**src/rtl/thermo_pkg.sv**
```systemverilog
// Shared thermometer-code helpers, used by the streaming codec and the legacy
// combinational encoder/decoder pair.
package thermo_pkg;

    localparam int K_DEFAULT   = 5;
    // Functions operate on a fixed-width container. Callers pass the live width w.
    localparam int THERM_MAX_W = 255;

    typedef enum logic {
        MODE_ENC = 1'b0,
        MODE_DEC = 1'b1
    } mode_e;

    typedef logic [THERM_MAX_W-1:0] therm_t;

    function automatic int therm_w(input int k);
        return (1 << k) - 1;
    endfunction

    function automatic therm_t therm_encode(input int a, input int w);
        therm_t r;
        r = '0;
        for (int i = 0; i < THERM_MAX_W; i++)
            r[i] = (i < w) && (i < a);
        return r;
    endfunction

    function automatic int therm_popcount(input therm_t code, input int w);
        int n;
        n = 0;
        for (int i = 0; i < THERM_MAX_W; i++)
            if ((i < w) && code[i])
                n++;
        return n;
    endfunction

    // Length of the unbroken run of ones starting at bit 0.
    function automatic int therm_strict(input therm_t code, input int w);
        int n;
        bit run;
        n   = 0;
        run = 1'b1;
        for (int i = 0; i < THERM_MAX_W; i++) begin
            if (run && (i < w) && code[i])
                n++;
            else
                run = 1'b0;
        end
        return n;
    endfunction

    function automatic bit therm_malformed(input therm_t code, input int w);
        bit seen_zero;
        bit bad;
        seen_zero = 1'b0;
        bad       = 1'b0;
        for (int i = 0; i < THERM_MAX_W; i++) begin
            if (i < w) begin
                if (!code[i])
                    seen_zero = 1'b1;
                else if (seen_zero)
                    bad = 1'b1;
            end
        end
        return bad;
    endfunction

endpackage

```
**src/rtl/thermo_pipe_slice.sv**
```systemverilog
// One valid/ready register stage. It reloads whenever it is empty or its
// contents leave this cycle, so back-to-back transfers run at full rate.
module thermo_pipe_slice #(
    parameter int PW = 8
) (
    input  logic          clk,
    input  logic          rst,
    input  logic          in_valid,
    output logic          in_ready,
    input  logic [PW-1:0] in_data,
    output logic          out_valid,
    input  logic          out_ready,
    output logic [PW-1:0] out_data
);

    logic load;

    assign load     = !out_valid || out_ready;
    assign in_ready = load;

    always_ff @(posedge clk) begin
        if (rst) begin
            out_valid <= 1'b0;
            out_data  <= '0;
        end else if (load) begin
            out_valid <= in_valid;
            if (in_valid)
                out_data <= in_data;
        end
    end

endmodule

```
**src/rtl/thermometer_codec_stream.sv**
```systemverilog
// Two-stage handshaked thermometer encoder/decoder with per-beat mode, bubble
// detection and a saturating malformed-beat counter.
module thermometer_codec_stream
    import thermo_pkg::*;
#(
    parameter int K          = K_DEFAULT,
    parameter int W          = therm_w(K),
    parameter bit BUBBLE_FIX = 1'b1,
    parameter int ERR_CNT_W  = 16
) (
    input  logic                 clk,
    input  logic                 rst,
    input  logic                 in_valid,
    output logic                 in_ready,
    input  logic                 in_mode,
    input  logic [W-1:0]         in_data,
    output logic                 out_valid,
    input  logic                 out_ready,
    output logic                 out_mode,
    output logic [W-1:0]         out_data,
    output logic                 out_err,
    output logic [ERR_CNT_W-1:0] err_cnt
);

    if (W != therm_w(K) || W > THERM_MAX_W) begin : g_bad_width
        $error("thermometer_codec_stream: W must equal 2**K-1 and not exceed THERM_MAX_W");
    end

    typedef struct packed {
        mode_e        mode;
        logic         mal;
        logic [W-1:0] data;
    } s1_t;

    typedef struct packed {
        mode_e        mode;
        logic         err;
        logic [W-1:0] data;
    } s2_t;

    s1_t  s1_d, s1_q;
    s2_t  s2_d, s2_q;
    logic v1, v2;
    logic s2_in_ready;

    // Bubble detection runs on the raw input so S2 only has to pick a result.
    always_comb begin
        s1_d      = '0;
        s1_d.mode = mode_e'(in_mode);
        s1_d.data = in_data;
        s1_d.mal  = therm_malformed(therm_t'(in_data), W);
    end

    thermo_pipe_slice #(.PW($bits(s1_t))) u_s1 (
        .clk       (clk),
        .rst       (rst),
        .in_valid  (in_valid),
        .in_ready  (in_ready),
        .in_data   (s1_d),
        .out_valid (v1),
        .out_ready (s2_in_ready),
        .out_data  (s1_q)
    );

    always_comb begin
        s2_d      = '0;
        s2_d.mode = s1_q.mode;
        if (s1_q.mode == MODE_ENC) begin
            s2_d.data = W'(therm_encode(int'(s1_q.data[K-1:0]), W));
        end else begin
            s2_d.err = s1_q.mal;
            if (BUBBLE_FIX)
                s2_d.data[K-1:0] = K'(therm_popcount(therm_t'(s1_q.data), W));
            else
                s2_d.data[K-1:0] = K'(therm_strict(therm_t'(s1_q.data), W));
        end
    end

    thermo_pipe_slice #(.PW($bits(s2_t))) u_s2 (
        .clk       (clk),
        .rst       (rst),
        .in_valid  (v1),
        .in_ready  (s2_in_ready),
        .in_data   (s2_d),
        .out_valid (v2),
        .out_ready (out_ready),
        .out_data  (s2_q)
    );

    assign out_valid = v2;
    assign out_mode  = s2_q.mode;
    assign out_data  = s2_q.data;
    assign out_err   = s2_q.err;

    // Counted on output completion so a stalled beat is counted exactly once.
    always_ff @(posedge clk) begin
        if (rst)
            err_cnt <= '0;
        else if (v2 && out_ready && s2_q.err && (err_cnt != {ERR_CNT_W{1'b1}}))
            err_cnt <= err_cnt + 1'b1;
    end

endmodule

```
**config.mk**
```make
export PLATFORM = ihp-sg13g2
export DESIGN_NAME = thermometer_codec_stream
export DESIGN_NICKNAME = d
export VERILOG_FILES = /design/src/rtl/thermo_pkg.sv /design/src/rtl/thermo_pipe_slice.sv /design/src/rtl/thermometer_codec_stream.sv
export SDC_FILE = /design/constraint.sdc
export NUM_CORES = 1
export LEC_CHECK = 0
export ABC_AREA = 1
export BUFFER_PORTS_ARGS = -buffer_cell sg13g2_buf_1
export CAP_MARGIN = 30
export CORE_MARGIN = 25
export CORE_UTILIZATION = 40
export CTS_BUF_LIST = sg13g2_buf_8
export DETAILED_ROUTE_END_ITERATION = 7
export GPL_ROUTABILITY_DRIVEN = 0
export PLACE_DENSITY = 0.6
export SLEW_MARGIN = 30
export SYNTH_ARGS = -nofsm -noshare
export SYNTH_HDL_FRONTEND = slang
export SYNTH_SLANG_ARGS = --single-unit
```
**constraint.sdc**
```tcl
create_clock -name clk -period 5.2 [get_ports clk]
set_input_delay 0.52 -clock clk [delete_from_list [all_inputs] [get_ports clk]]
set_output_delay 0.52 -clock clk [all_outputs]
set_load 0.03 [all_outputs]
```
**ihp-sg13g2_excerpts/config.mk**
```make
# Excerpt of ihp-sg13g2/config.mk
# A value set with ?= is a default, which the design's own settings replace.
export DONT_USE_CELLS += \
sg13g2_lgcp_1 \
sg13g2_sighold \
sg13g2_slgcp_1 \
sg13g2_dfrbp_2
export MIN_ROUTING_LAYER    ?= Metal2
export MAX_ROUTING_LAYER    ?= Metal5
```
**ihp-sg13g2_excerpts/tech.lef**
```lef
# Excerpt of ihp-sg13g2/lef/sg13g2_tech.lef
LAYER Metal2
  TYPE ROUTING ;
  DIRECTION VERTICAL ;
  PITCH 0.48 ;
  WIDTH 0.20 ;
END Metal2
LAYER Metal3
  TYPE ROUTING ;
  DIRECTION HORIZONTAL ;
  PITCH 0.42 ;
  WIDTH 0.20 ;
END Metal3
LAYER Metal4
  TYPE ROUTING ;
  DIRECTION VERTICAL ;
  PITCH 0.48 ;
  WIDTH 0.20 ;
END Metal4
LAYER Metal5
  TYPE ROUTING ;
  DIRECTION HORIZONTAL ;
  PITCH 0.42 ;
  WIDTH 0.20 ;
END Metal5
# Excerpt of ihp-sg13g2/lef/sg13g2_stdcell.lef
SITE CoreSite
  CLASS CORE ;
  SIZE 0.48 BY 3.78 ;
END CoreSite
```
**ihp-sg13g2_excerpts/setRC.tcl**
```tcl
# Excerpt of ihp-sg13g2/setRC.tcl
# Resistance in kohm and capacitance in pF, per um of wire. Final timing uses extracted values instead.
set_layer_rc -layer Metal2 -resistance 2.53519E-03 -capacitance 1.69121E-04
set_layer_rc -layer Metal3 -resistance 1.54329E-03 -capacitance 1.82832E-04
set_layer_rc -layer Metal4 -resistance 6.31424E-04 -capacitance 1.66454E-04
set_layer_rc -layer Metal5 -resistance 6.84051E-04 -capacitance 8.57431E-05
set_wire_rc -signal -resistance 2.07259E-03 -capacitance 1.73072E-04
set_wire_rc -clock -resistance 2.48603E-03 -capacitance 1.44812E-04
```
**ihp-sg13g2_excerpts/cells.lib**
```liberty
/* An excerpt, not the whole library; the values are those that the flow read. It holds, for a
   selection of cell families, the type with the most total area after synthesis (run 1). It also
   covers part of the worst setup path after layout (run 1). Some of that path's arcs have their
   delay table, in full. Further tables are examples, with their first few index points only. Other
   cells, attributes and tables are omitted. */
/* ihp-sg13g2/lib/sg13g2_stdcell_typ_1p20V_25C.lib */
library (sg13g2_stdcell_typ_1p20V_25C) {
  delay_model : table_lookup;
  capacitive_load_unit (1,pf);
  leakage_power_unit : "1pW";
  time_unit : "1ns";
  voltage_unit : "1V";
  nom_temperature : 25;
  nom_voltage : 1.2;
  operating_conditions (sg13g2_stdcell_typ_1p20V_25C) {
    process : 1;
    temperature : 25;
    voltage : 1.2;
  }
  lu_table_template (TIMING_DELAY_7x7ds1) {
    variable_1 : input_net_transition;
    variable_2 : total_output_net_capacitance;
  }
  power_lut_template (passive_POWER_7x1ds1) {
    variable_1 : input_transition_time;
  }
  cell (sg13g2_a21oi_1) {
    area : 9.072;
    cell_leakage_power : 114.477;
    pin (Y) {
      direction : "output";
      function : "!((A1*A2)+B1)";
    }
    pin (A1) {
      direction : "input";
      capacitance : 0.00301392;
      rise_capacitance : 0.00298592;
      fall_capacitance : 0.00304192;
    }
    pin (A2) {
      direction : "input";
      capacitance : 0.00304949;
      rise_capacitance : 0.00309582;
      fall_capacitance : 0.00300316;
    }
    pin (B1) {
      direction : "input";
      capacitance : 0.00287829;
      rise_capacitance : 0.0029488;
      fall_capacitance : 0.00280779;
    }
  }
  cell (sg13g2_dfrbpq_1) {
    area : 48.9888;
    cell_leakage_power : 510.516;
    pin (Q) {
      direction : "output";
      function : "IQ";
    }
    pin (CLK) {
      direction : "input";
      capacitance : 0.00276968;
      rise_capacitance : 0.00296935;
      fall_capacitance : 0.00253673;
      internal_power () {
        rise_power (passive_POWER_7x1ds1) {
          index_1 ("0.0186, 0.0966, 0.174");
          values ( \
            "0.0110468, 0.0106605, 0.0106869" \
          );
        }
      }
    }
    pin (D) {
      direction : "input";
      capacitance : 0.00141962;
      rise_capacitance : 0.00140953;
      fall_capacitance : 0.00142972;
    }
    pin (RESET_B) {
      direction : "input";
      capacitance : 0.00508666;
      rise_capacitance : 0.00509659;
      fall_capacitance : 0.00507838;
    }
    ff (IQ,IQN) {
      clear : "RESET_B'";
      clocked_on : "CLK";
      next_state : "D";
    }
  }
  cell (sg13g2_inv_2) {
    area : 7.2576;
    pin (Y) {
      direction : "output";
      function : "!(A)";
      timing () {
        related_pin : "A";
        timing_sense : negative_unate;
        timing_type : combinational;
        cell_rise (TIMING_DELAY_7x7ds1) {
          index_1 ("0.0186, 0.0966, 0.174, 0.3294, 0.6408, 1.263, 2.5074");
          index_2 ("0.001, 0.0468, 0.078, 0.1296, 0.216, 0.36, 0.6");
          values ( \
            "0.0178818, 0.0843021, 0.127549, 0.198992, 0.318416, 0.517816, 0.849262", \
            "0.0336635, 0.126716, 0.171697, 0.243441, 0.362913, 0.562381, 0.893961", \
            "0.0413265, 0.160105, 0.210484, 0.285225, 0.40538, 0.604393, 0.936297", \
            "0.0504743, 0.212087, 0.275556, 0.362528, 0.490817, 0.692684, 1.02415", \
            "0.0607632, 0.287058, 0.372857, 0.486796, 0.641531, 0.862875, 1.20346", \
            "0.0707555, 0.383972, 0.507, 0.661913, 0.86813, 1.14253, 1.5285", \
            "0.0768273, 0.504002, 0.678295, 0.903117, 1.18919, 1.56176, 2.05379" \
          );
        }
      }
    }
    pin (A) {
      direction : "input";
      capacitance : 0.00567488;
      rise_capacitance : 0.0057764;
      fall_capacitance : 0.00557335;
    }
  }
  cell (sg13g2_nand2_1) {
    area : 7.2576;
    cell_leakage_power : 81.2456;
    pin (Y) {
      direction : "output";
      function : "!(A*B)";
    }
    pin (A) {
      direction : "input";
      capacitance : 0.00288593;
      rise_capacitance : 0.00292764;
      fall_capacitance : 0.00284422;
    }
    pin (B) {
      direction : "input";
      capacitance : 0.00297812;
      rise_capacitance : 0.00309603;
      fall_capacitance : 0.0028602;
    }
  }
  cell (sg13g2_nand3_1) {
    area : 9.072;
    pin (Y) {
      direction : "output";
      function : "!(A*B*C)";
      timing () {
        related_pin : "B";
        timing_sense : negative_unate;
        timing_type : combinational;
        cell_fall (TIMING_DELAY_7x7ds1) {
          index_1 ("0.0186, 0.0966, 0.174, 0.3294, 0.6408, 1.263, 2.5074");
          index_2 ("0.001, 0.0234, 0.039, 0.0648, 0.108, 0.18, 0.3");
          values ( \
            "0.0533148, 0.188643, 0.281644, 0.435409, 0.692412, 1.12095, 1.83511", \
            "0.0793009, 0.223065, 0.316535, 0.470481, 0.727995, 1.15692, 1.87092", \
            "0.0964369, 0.254611, 0.349713, 0.504202, 0.761771, 1.19054, 1.9057", \
            "0.119542, 0.308527, 0.411013, 0.569884, 0.82877, 1.25777, 1.97299", \
            "0.151558, 0.395689, 0.514605, 0.689952, 0.960926, 1.39386, 2.10871", \
            "0.19783, 0.52577, 0.675432, 0.886294, 1.19177, 1.65365, 2.38264", \
            "0.268195, 0.709684, 0.911292, 1.18024, 1.55747, 2.09096, 2.88425" \
          );
        }
      }
    }
    pin (A) {
      direction : "input";
      capacitance : 0.00287977;
      rise_capacitance : 0.00291574;
      fall_capacitance : 0.0028438;
    }
    pin (B) {
      direction : "input";
      capacitance : 0.00300949;
      rise_capacitance : 0.00311491;
      fall_capacitance : 0.00290407;
    }
    pin (C) {
      direction : "input";
      capacitance : 0.00297917;
      rise_capacitance : 0.00310025;
      fall_capacitance : 0.00285809;
    }
  }
}
```
# Use of the excerpt's cells after synthesis (run 1)
synth_cell_usage:
  columns: ["lib_cell", "count", "area_um2"]
  rows:
  - ["dfrbpq_1", 84, 4115.1]
  - ["nand2_1", 159, 1154.0]
  - ["a21oi_1", 90, 816.5]
  - ["nand3_1", 90, 816.5]
  - ["inv_2", 4, 29.0]
  - ["types not in the excerpt (26)", 373, 3256.7]
  - ["total", 800, 10187.7]

# Worst setup path after layout (run 1), arc by arc
# With extracted wires. A load is pins plus wire; the timer also models wire resistance, so a delay can differ from the table's value at that load.
layout_launch:
  kind: "register to register"
  launch_clock_arrival_ns: 0.2281
layout_path_arcs:
  columns: ["lib_cell", "pins", "edges", "input_wire_delay_ns", "input_slew_ns", "fanout", "load_cap_pF", "cell_delay_ns", "t_out_ns"]
  rows:
  - ["dfrbpq_1", "CLK to Q", "rise to rise", 0.0000, 0.0313, 4, 0.0188, 0.2141, 0.4422]
  - ["inv_1", "A to Y", "rise to fall", 0.0002, 0.0837, 7, 0.0397, 0.1488, 0.5912]
  - ["nand2_2", "B to Y", "fall to rise", 0.0002, 0.1301, 2, 0.0072, 0.0668, 0.6583]
  - ["nand2_1", "A to Y", "rise to fall", 0.0000, 0.0475, 1, 0.0077, 0.0687, 0.7270]
  - ["nand2_2", "A to Y", "fall to rise", 0.0001, 0.0580, 3, 0.0108, 0.0466, 0.7737]
  - ["nand3_1", "A to Y", "rise to fall", 0.0000, 0.0511, 3, 0.0116, 0.1211, 0.8948]
  - ["nand3_1", "B to Y", "fall to rise", 0.0001, 0.1204, 2, 0.0094, 0.0935, 0.9884]
  - ["nand2_1", "B to Y", "rise to fall", 0.0001, 0.0699, 1, 0.0065, 0.0760, 1.0646]
  - ["nand2_2", "A to Y", "fall to rise", 0.0001, 0.0518, 3, 0.0110, 0.0450, 1.1096]
  - ["nand3_1", "A to Y", "rise to fall", 0.0001, 0.0386, 3, 0.0113, 0.1143, 1.2240]
  - ["nand2_1", "B to Y", "fall to rise", 0.0001, 0.1157, 1, 0.0038, 0.0664, 1.2906]
  - ["nand2_1", "A to Y", "rise to fall", 0.0000, 0.0470, 3, 0.0108, 0.0825, 1.3730]
  - ["[24 not listed]", null, null, null, null, null, null, null, null]
  - ["nand2_2", "A to Y", "fall to rise", 0.0000, 0.0504, 2, 0.0111, 0.0447, 3.8315]
  - ["nand3_1", "B to Y", "rise to fall", 0.0002, 0.0402, 2, 0.0182, 0.1660, 3.9976]
  - ["buf_8", "A to X", "fall to fall", 0.0003, 0.1728, 4, 0.0213, 0.1320, 4.1299]
  - ["inv_2", "A to Y", "fall to rise", 0.0004, 0.0295, 2, 0.0080, 0.0308, 4.1611]
  - ["nand2_1", "B to Y", "rise to fall", 0.0000, 0.0248, 1, 0.0038, 0.0486, 4.2097]
  - ["nand3_1", "A to Y", "fall to rise", 0.0000, 0.0617, 3, 0.0148, 0.0843, 4.2940]
  - ["nand2_1", "B to Y", "rise to fall", 0.0001, 0.0882, 1, 0.0033, 0.0679, 4.3620]
  - ["nor2b_1", "A to Y", "fall to rise", 0.0000, 0.0422, 2, 0.0125, 0.1125, 4.4745]
  - ["nor2_2", "A to Y", "rise to fall", 0.0001, 0.1204, 3, 0.0109, 0.0741, 4.5488]
  - ["a21oi_1", "A1 to Y", "fall to rise", 0.0000, 0.0459, 1, 0.0044, 0.0762, 4.6251]
  - ["o21ai_1", "B1 to Y", "rise to fall", 0.0000, 0.0692, 1, 0.0056, 0.0659, 4.6910]
  - ["a21oi_1", "A1 to Y", "fall to rise", 0.0001, 0.0579, 1, 0.0020, 0.0658, 4.7568]
layout_path_end:
  arrival_ns: 4.7568
  required_time_ns: 5.3072
  path_slack_ns: 0.5504

==> out/results.ini, run 1 <==
[run_status]
status = finished with violations
violations = fanout limit

[clock_network]
cts_tree = built
h-tree-depth = 4
hold_buffers = 0
insertion_delay_ns = 0.24
clk_path_buf_depth = 2
path_clk_slew_ns = 0.03
cts_num_sinks = 84
root_buffer = buf_8
cts_buffers = 17

[worst_setup_path]
critPathBufInv = 5
end_kind = flop
path_common_cell = nand3_1
cp.arrival_ns = 4.76
worstSetupStartpointType = flop
max_stage_delay_ns = 0.21
critical_path.max_fanout = 7
crit_type = reg -> reg
slowest_stage = dfrbpq_1
crit_family = simple AND/OR/NAND/NOR gates
crit_required_ns = 5.31

[yosys]
yosys_warnings = 1
syn_inst = 800
synth-xor-area-share_pct = 3.85
ys_ff_latch = 84
ys_top_cells_by_count = 159 x nand2_1, 90 x a21oi_1, 90 x nand3_1
synthFlopType = dfrbpq_1
synth-compound-area-share_pct = 14.4
syn_area_per_cell_um2 = 12.7
yosys.area_share.simple_pct = 33.1
synth_area_um2 = 10200
synth_area_leader_cell = dfrbpq_1
synth_comb_area_leader = simple AND/OR/NAND/NOR gates
yosysMostFrequentCell = nand2_1
synth_cell_type_count = 31
synth_area_leaders = dfrbpq_1 40%, nand2_1 11%, a21oi_1 8.0%
synth_top_area_share_pct = 40.4
synth-seq-area-share_pct = 40.4
synthMuxAreaShare_pct = 0.178

[drt]
viasPerCell = 5.38
ant_nets = 0
vias = 5442
drtIter0Drc = 190
wl_metal2_um = 10800
wl_metal3_um = 9310
route.metal4.wl_um = 231
detail_route.wirelength_um = 20300
dr.pass1.iters = 4
wl_per_cell_um = 20.1
route.detailed.drc = 0

[pwr]
p_int_uw = 1420
powerDensity_nw_per_um2 = 171
p_switching_uw = 620
peakVddDrop_mv = 3.18
switching_share_pct = 30.4
total_power_uw = 2040
power_frac_comb_pct = 34.2
seq_power_share_pct = 45.1
leakagePower_uw = 0.815
p_clk_share_pct = 20.8

[timing]
worst_pin_slew_ns = 0.282
finalSetupViolCount = 0
hold_ws_ns = 0.302
worst_slack_ns = 0.550
fin_skew_ns = 0.00918
slew_headroom_pct = 88.8
finalCritPeriodShare_pct = 89.4
hold_viol_final = 0
drv_fanout = 1
min_period_ns = 4.65
report.final.slew_viol_count = 0
fmax_mhz = 215

[flow_run]
drv_cap = 0

[die]
initial_utilization_pct = 41.4
taps = 0
io_pins = 87
die_y_um = 210
core_area_um2 = 24600
die_w_um = 210
dieArea_um2 = 43900
row_count = 41

[global_route]
antenna_found_initial = 0
grt_pass1_vias = 5654
grt_pass1_wl_um = 32900
grt_use_total_pct = 6.28
grt_overflow = 0
grt_max_degree = 17

[placement]
place_worst_setup_slack_ns = 0.405
dpl.hpwl_um = 16800
portBuffers = 86
dpl-instance-area_um2 = 11300

[cells_and_area]
area_growth_pct = 16.9
n_antenna_cell = 0
layout.nets = 1038
stdcell_area_um2 = 11900
drive_gt1_share_pct = 4.84
final_util_pct = 48.4

[min_path]
worstHoldPathType = reg -> reg

==> final timing paths <==
path | startpoint | end | slack [ns] | cells after the start
max | u_s1.out_data[2] | u_s2.out_data[2] | 0.55 | 47
min | u_s2.out_data[25] | u_s2.out_data[25] | 0.30 | 2
max reg2reg | u_s1.out_data[2] | u_s2.out_data[2] | 0.55 | 47
min reg2reg | u_s2.out_data[25] | u_s2.out_data[25] | 0.30 | 2
==> flip-flops by register name, summed over array words and instances, names as in the netlist <==
name and count:
u_s1.out_data 33, u_s1.out_valid 1, u_s2.out_data 33, err_cnt 16, u_s2.out_valid 1
==> tightest hold or removal path: cells and delay by family (launching register included) <==
kind,cells,cell delay (ns)
compound gates,1,0.05
flops,1,0.17
simple gates,1,0.04
==> per-layer routing <==
| metal | part of all wire [%] | global-route usage, % | vias up |
|---|---|---|---|
| Metal1 | - | - | 3024 |
| Metal2 | 53 | 14.9 | 2380 |
| Metal3 | 46 | 10.7 | 38 |
| Metal4 | 1.1 | 0 | 0 |
| Metal5 | 0 | 0 | - |
==> repair_timing <==
item / CTS / global route
endpoints found under the setup margin: 0 / 4
gates resized for setup: 0 / 2
setup buffers: 0 / 10
==> power by group through the flow <==
stage | sequential [µW] | combinational (µW) | clock [µW]
floorplan | 930 | 571 | 0
global placement | 926 | 686 | 0
detailed placement | 926 | 687 | 0
CTS | 918 | 689 | 435
global route | 920 | 787 | 463
finish | 918 | 696 | 424
==> cell families (layout without fill, tap and decap cells) <==
kind of cell	count (synthesis)	in the layout
other	1	84
XOR/XNOR	27	27
AO/OA/AOI/OAI	158	158
flip-flops	84	84
AND/OR/NAND/NOR	408	408
buffers and inverters	121	250
multiplexers	1	1
==> final cells by class <==
| class | instances | area (µm²) |
|---|---|---|
| tie cells | 84 | 610 |
| repair buffers | 128 | 953 |
| clock buffers | 17 | 401 |
| fillers | 1587 | 12700 |
| multi-input cells | 594 | 5240 |
| inverters | 93 | 519 |
| flip-flops and latches | 84 | 4120 |
| clock inverters | 12 | 65.3 |
==> cells in the final DEF (no fill, tap or decap), types with 11 or more instances in the layout <==
cell and n:
inv_1 100, nor2b_1 16, dfrbpq_1 82, nand2b_1 11, a21oi_1 90, o21ai_1 60
nor2_1 67, xnor2_1 22, nand2_1 159, buf_1 126, tiehi 84, nand2_2 17
buf_8 18, nor3_1 23, nand3_1 90
==> metrics by stage <==
step,cells,setup TNS [ns]
6_report,1012,0
5_1_grt,1012,-0.0371
4_1_cts,1002,0
3_5_place_dp,973,0
3_3_place_gp,973,0
2_1_floorplan,883,0
Power figures use the tool's default switching activity.
==> run 2, diff against run 1 <==
CORE_ASPECT_RATIO = 0.6   (was not set)
==> run 2 against run 1 <==
Against the previous run: the run still ends with fanout limit unresolved; flip-flop and latch count stayed put; via count up 1.6%; die area up 1.2%; register-to-register slack worse by 0.02 ns; total power rose by 3.3%; sequential share of layout area down 0.20 points; global-route usage up 0.24 points; clock skew is 0.0046 ns lower; sequential power barely moved; utilization down 0.16 points; critical path type unchanged.
==> out/results.ini, run 2 (synthesized netlist as in run 1, its figures left out) <==
[drt]
route.detailed.drc = 0  ; unchanged
detail_route.wirelength_um = 21400  ; was 20,300 µm
viasPerCell = 5.42  ; was 5.38
wl_per_cell_um = 21.0  ; was 20.1 µm
drtIter0Drc = 211  ; was 190
wl_metal2_um = 11200  ; was 10,800 µm
wl_metal3_um = 9990  ; was 9310 µm
top_layer = Metal4  ; unchanged
dr.pass1.iters = 4  ; unchanged
vias = 5531  ; was 5,442
ant_nets = 0  ; unchanged
route.metal4.wl_um = 264  ; was 231 µm

[global_route]
grt_use_total_pct = 6.52  ; was 6.28%
grt_pass1_vias = 5807  ; was 5,654
grt_pass1_wl_um = 34700  ; was 32,900 µm
grt_max_degree = 17  ; unchanged
grt_overflow = 0  ; unchanged
antenna_found_initial = 0  ; unchanged

[timing]
worst_pin_slew_ns = 0.286  ; was 0.282 ns
hold_viol_final = 0  ; unchanged
rsz0062_at_grt = true
drv_fanout = 1  ; unchanged
min_period_ns = 4.67  ; was 4.65 ns
report.final.slew_viol_count = 0  ; unchanged
slew_headroom_pct = 88.6  ; was 88.8%
timing.setup.tns_ns = 0  ; unchanged
fin_skew_ns = 0.00456  ; was 0.00918 ns
finalSetupViolCount = 0  ; unchanged
finalCritPeriodShare_pct = 89.9  ; was 89.4%
fmax_mhz = 214  ; was 215 MHz

[cells_and_area]
drive_gt1_share_pct = 5.49  ; was 4.84%
multi_input_area_um2 = 5250  ; was 5240 µm²
largest_registers = u_s1.out_data: 33 flops, u_s2.out_data: 33 flops, err_cnt: 16 flops  ; unchanged
mostFrequentLayoutCells = 158 x nand2_1, 131 x buf_1, 99 x inv_1, 90 x nand3_1, 90 x a21oi_1  ; was 159 x nand2_1, 126 x buf_1, 100 x inv_1, 90 x nand3_1, 90 x a21oi_1
instances_no_fill = 1020  ; was 1,012
n_antenna_cell = 0  ; unchanged
layout.nets = 1046  ; was 1,038
layout_commonest_cell = nand2_1  ; unchanged
regArea_um2 = 4120  ; unchanged
nFillCells = 1604  ; was 1,587
area_growth_pct = 17.6  ; was 16.9%

[pwr]
p_clk_share_pct = 20.7  ; was 20.8%
seq_power_share_pct = 43.6  ; was 45.1%
power_frac_comb_pct = 35.7  ; was 34.2%
p_int_uw = 1440  ; was 1420 µW
leakagePower_uw = 0.831  ; was 0.815 µW
powerDensity_nw_per_um2 = 176  ; was 171 nW/µm²
p_switching_uw = 668  ; was 620 µW
peakVddDrop_mv = 3.40  ; was 3.18 mV
switching_share_pct = 31.7  ; was 30.4%

[min_path]
worstHoldPathType = reg -> reg  ; unchanged
whs_endpoint = u_s2.out_data[15]  ; was u_s2.out_data[25]
whs_path_depth = 2  ; unchanged
hold_start = u_s2.out_data[15]  ; was u_s2.out_data[25]

[die]
io_pins = 87  ; unchanged
initial_utilization_pct = 41.0  ; was 41.4%
dieArea_um2 = 44500  ; was 43,900 µm²
row_count = 32  ; was 41
core_area_um2 = 24900  ; was 24,600 µm²
die_w_um = 256  ; was 210 µm
taps = 0  ; unchanged
die_y_um = 174  ; was 210 µm

[worst_setup_path]
slowest_stage = dfrbpq_2  ; was dfrbpq_1
cp.arrival_ns = 4.78  ; was 4.76 ns
timing.rr.end = u_s2.out_data[4]  ; was u_s2.out_data[2]
end_kind = flop  ; unchanged
worstSetupStartpointType = flop  ; unchanged
crit_required_ns = 5.31  ; about the same
max_stage_delay_ns = 0.22  ; was 0.21 ns
critical_path.max_fanout = 7  ; unchanged
r2r_setup_slack_ns = 0.53  ; was 0.55 ns
crit_type = reg -> reg  ; unchanged
r2r-start = u_s1.out_data[0]  ; was u_s1.out_data[2]
rr_worst_depth = 48  ; was 47

[clock_network]
cts_num_sinks = 84  ; unchanged
path_clk_slew_ns = 0.04  ; was 0.03 ns
root_buffer = buf_8  ; unchanged
cts_buffers = 17  ; unchanged
hold_buffers = 0  ; unchanged
cts_tree = built  ; unchanged
insertion_delay_ns = 0.23  ; was 0.24 ns
clk_path_buf_depth = 2  ; unchanged
h-tree-depth = 4  ; unchanged

[placement]
portBuffers = 86  ; unchanged
placed_cells = 972  ; was 973
dpl.hpwl_um = 17700  ; was 16,800 µm

[flow_run]
drv_cap = 0  ; unchanged

[run_status]
status = finished with violations  ; unchanged
violations = fanout limit  ; unchanged

## run 2: changes by cell type in the layout (fill, tap and decap cells not counted), sizes merged
cell	before	now
buf	145	153
## run 2: stage by stage
| stage | hold slack [ns] | instance area, µm² | util, % | power, µW | setup WS [ns] |
|---|---|---|---|---|---|
| 2_1_floorplan | 0.280 | 10800 | - | 1500 | 1.11 |
| 3_3_place_gp | 0.295 | 11300 | 45.6 | 1630 | 0.558 |
| 3_5_place_dp | 0.295 | 11300 | 45.6 | 1630 | 0.218 |
| 4_1_cts | 0.306 | 11800 | 47.5 | 2070 | 0.170 |
| 5_1_grt | 0.322 | 12000 | 48.2 | 2240 | -0.0616 |
| 6_report | 0.303 | 12000 | 48.2 | 2110 | 0.527 |
## run 2: what timing repair did
| action | 4_1_cts | 5_1_grt |
|---|---|---|
| setup buffers | 0 | 19 |
| setup endpoints to repair | 0 | 5 |
| resized for setup | 0 | 6 |
## run 2: power groups by stage
stage               Sequential [µW]  Combinational (µW)  Clock [µW]
floorplan                       930                 571           0
global placement                927                 700           0
detailed placement              927                 702           0
CTS                             918                 709         444
global route                    921                 846         472
finish                          919                 752         435
## run 2: how the worst max path moves through the flow
| stage | from | endpoint | slack, ns | cells after the start |
|---|---|---|---|---|
| after detailed placement | u_s1.out_data[0] | u_s2.out_data[4] | 0.22 | 45 |
| after global routing | u_s1.out_data[1] | u_s2.out_data[4] | -0.06 | 54 |
| final | u_s1.out_data[0] | u_s2.out_data[4] | 0.53 | 48 |
| after global placement | u_s1.out_data[0] | u_s2.out_data[4] | 0.56 | 43 |
| after CTS | u_s1.out_data[0] | u_s2.out_data[4] | 0.17 | 45 |
| after floorplan | u_s1.out_data[0] | u_s2.out_data[4] | 1.11 | 47 |
## run 2: critical path: cells and delay by family, from the launching register on
family,cells,cell delay [ns]
AOI/OAI and AO/OA,1,0.05
DFF,1,0.22
buffers and inverters,3,0.33
xor gates and xnor gates,2,0.35
and+or+nand+nor,42,3.62
## run 2: layout make-up
cell class / instances / share of cell area [%]
Sequential cell: 84 / 34.4
Tie cell: 84 / 5.09
Clock buffer: 17 / 3.35
Multi-Input combinational cell: 594 / 43.8
Timing Repair Buffer: 136 / 8.45
Inverter: 93 / 4.35
Clock inverter: 12 / 0.545
## run 2: routing by layer
metal	vias up	global-route usage, %
Metal5	-	0
Metal4	0	0
Metal3	53	11.2
Metal2	2445	15.3
Metal1	3033	-
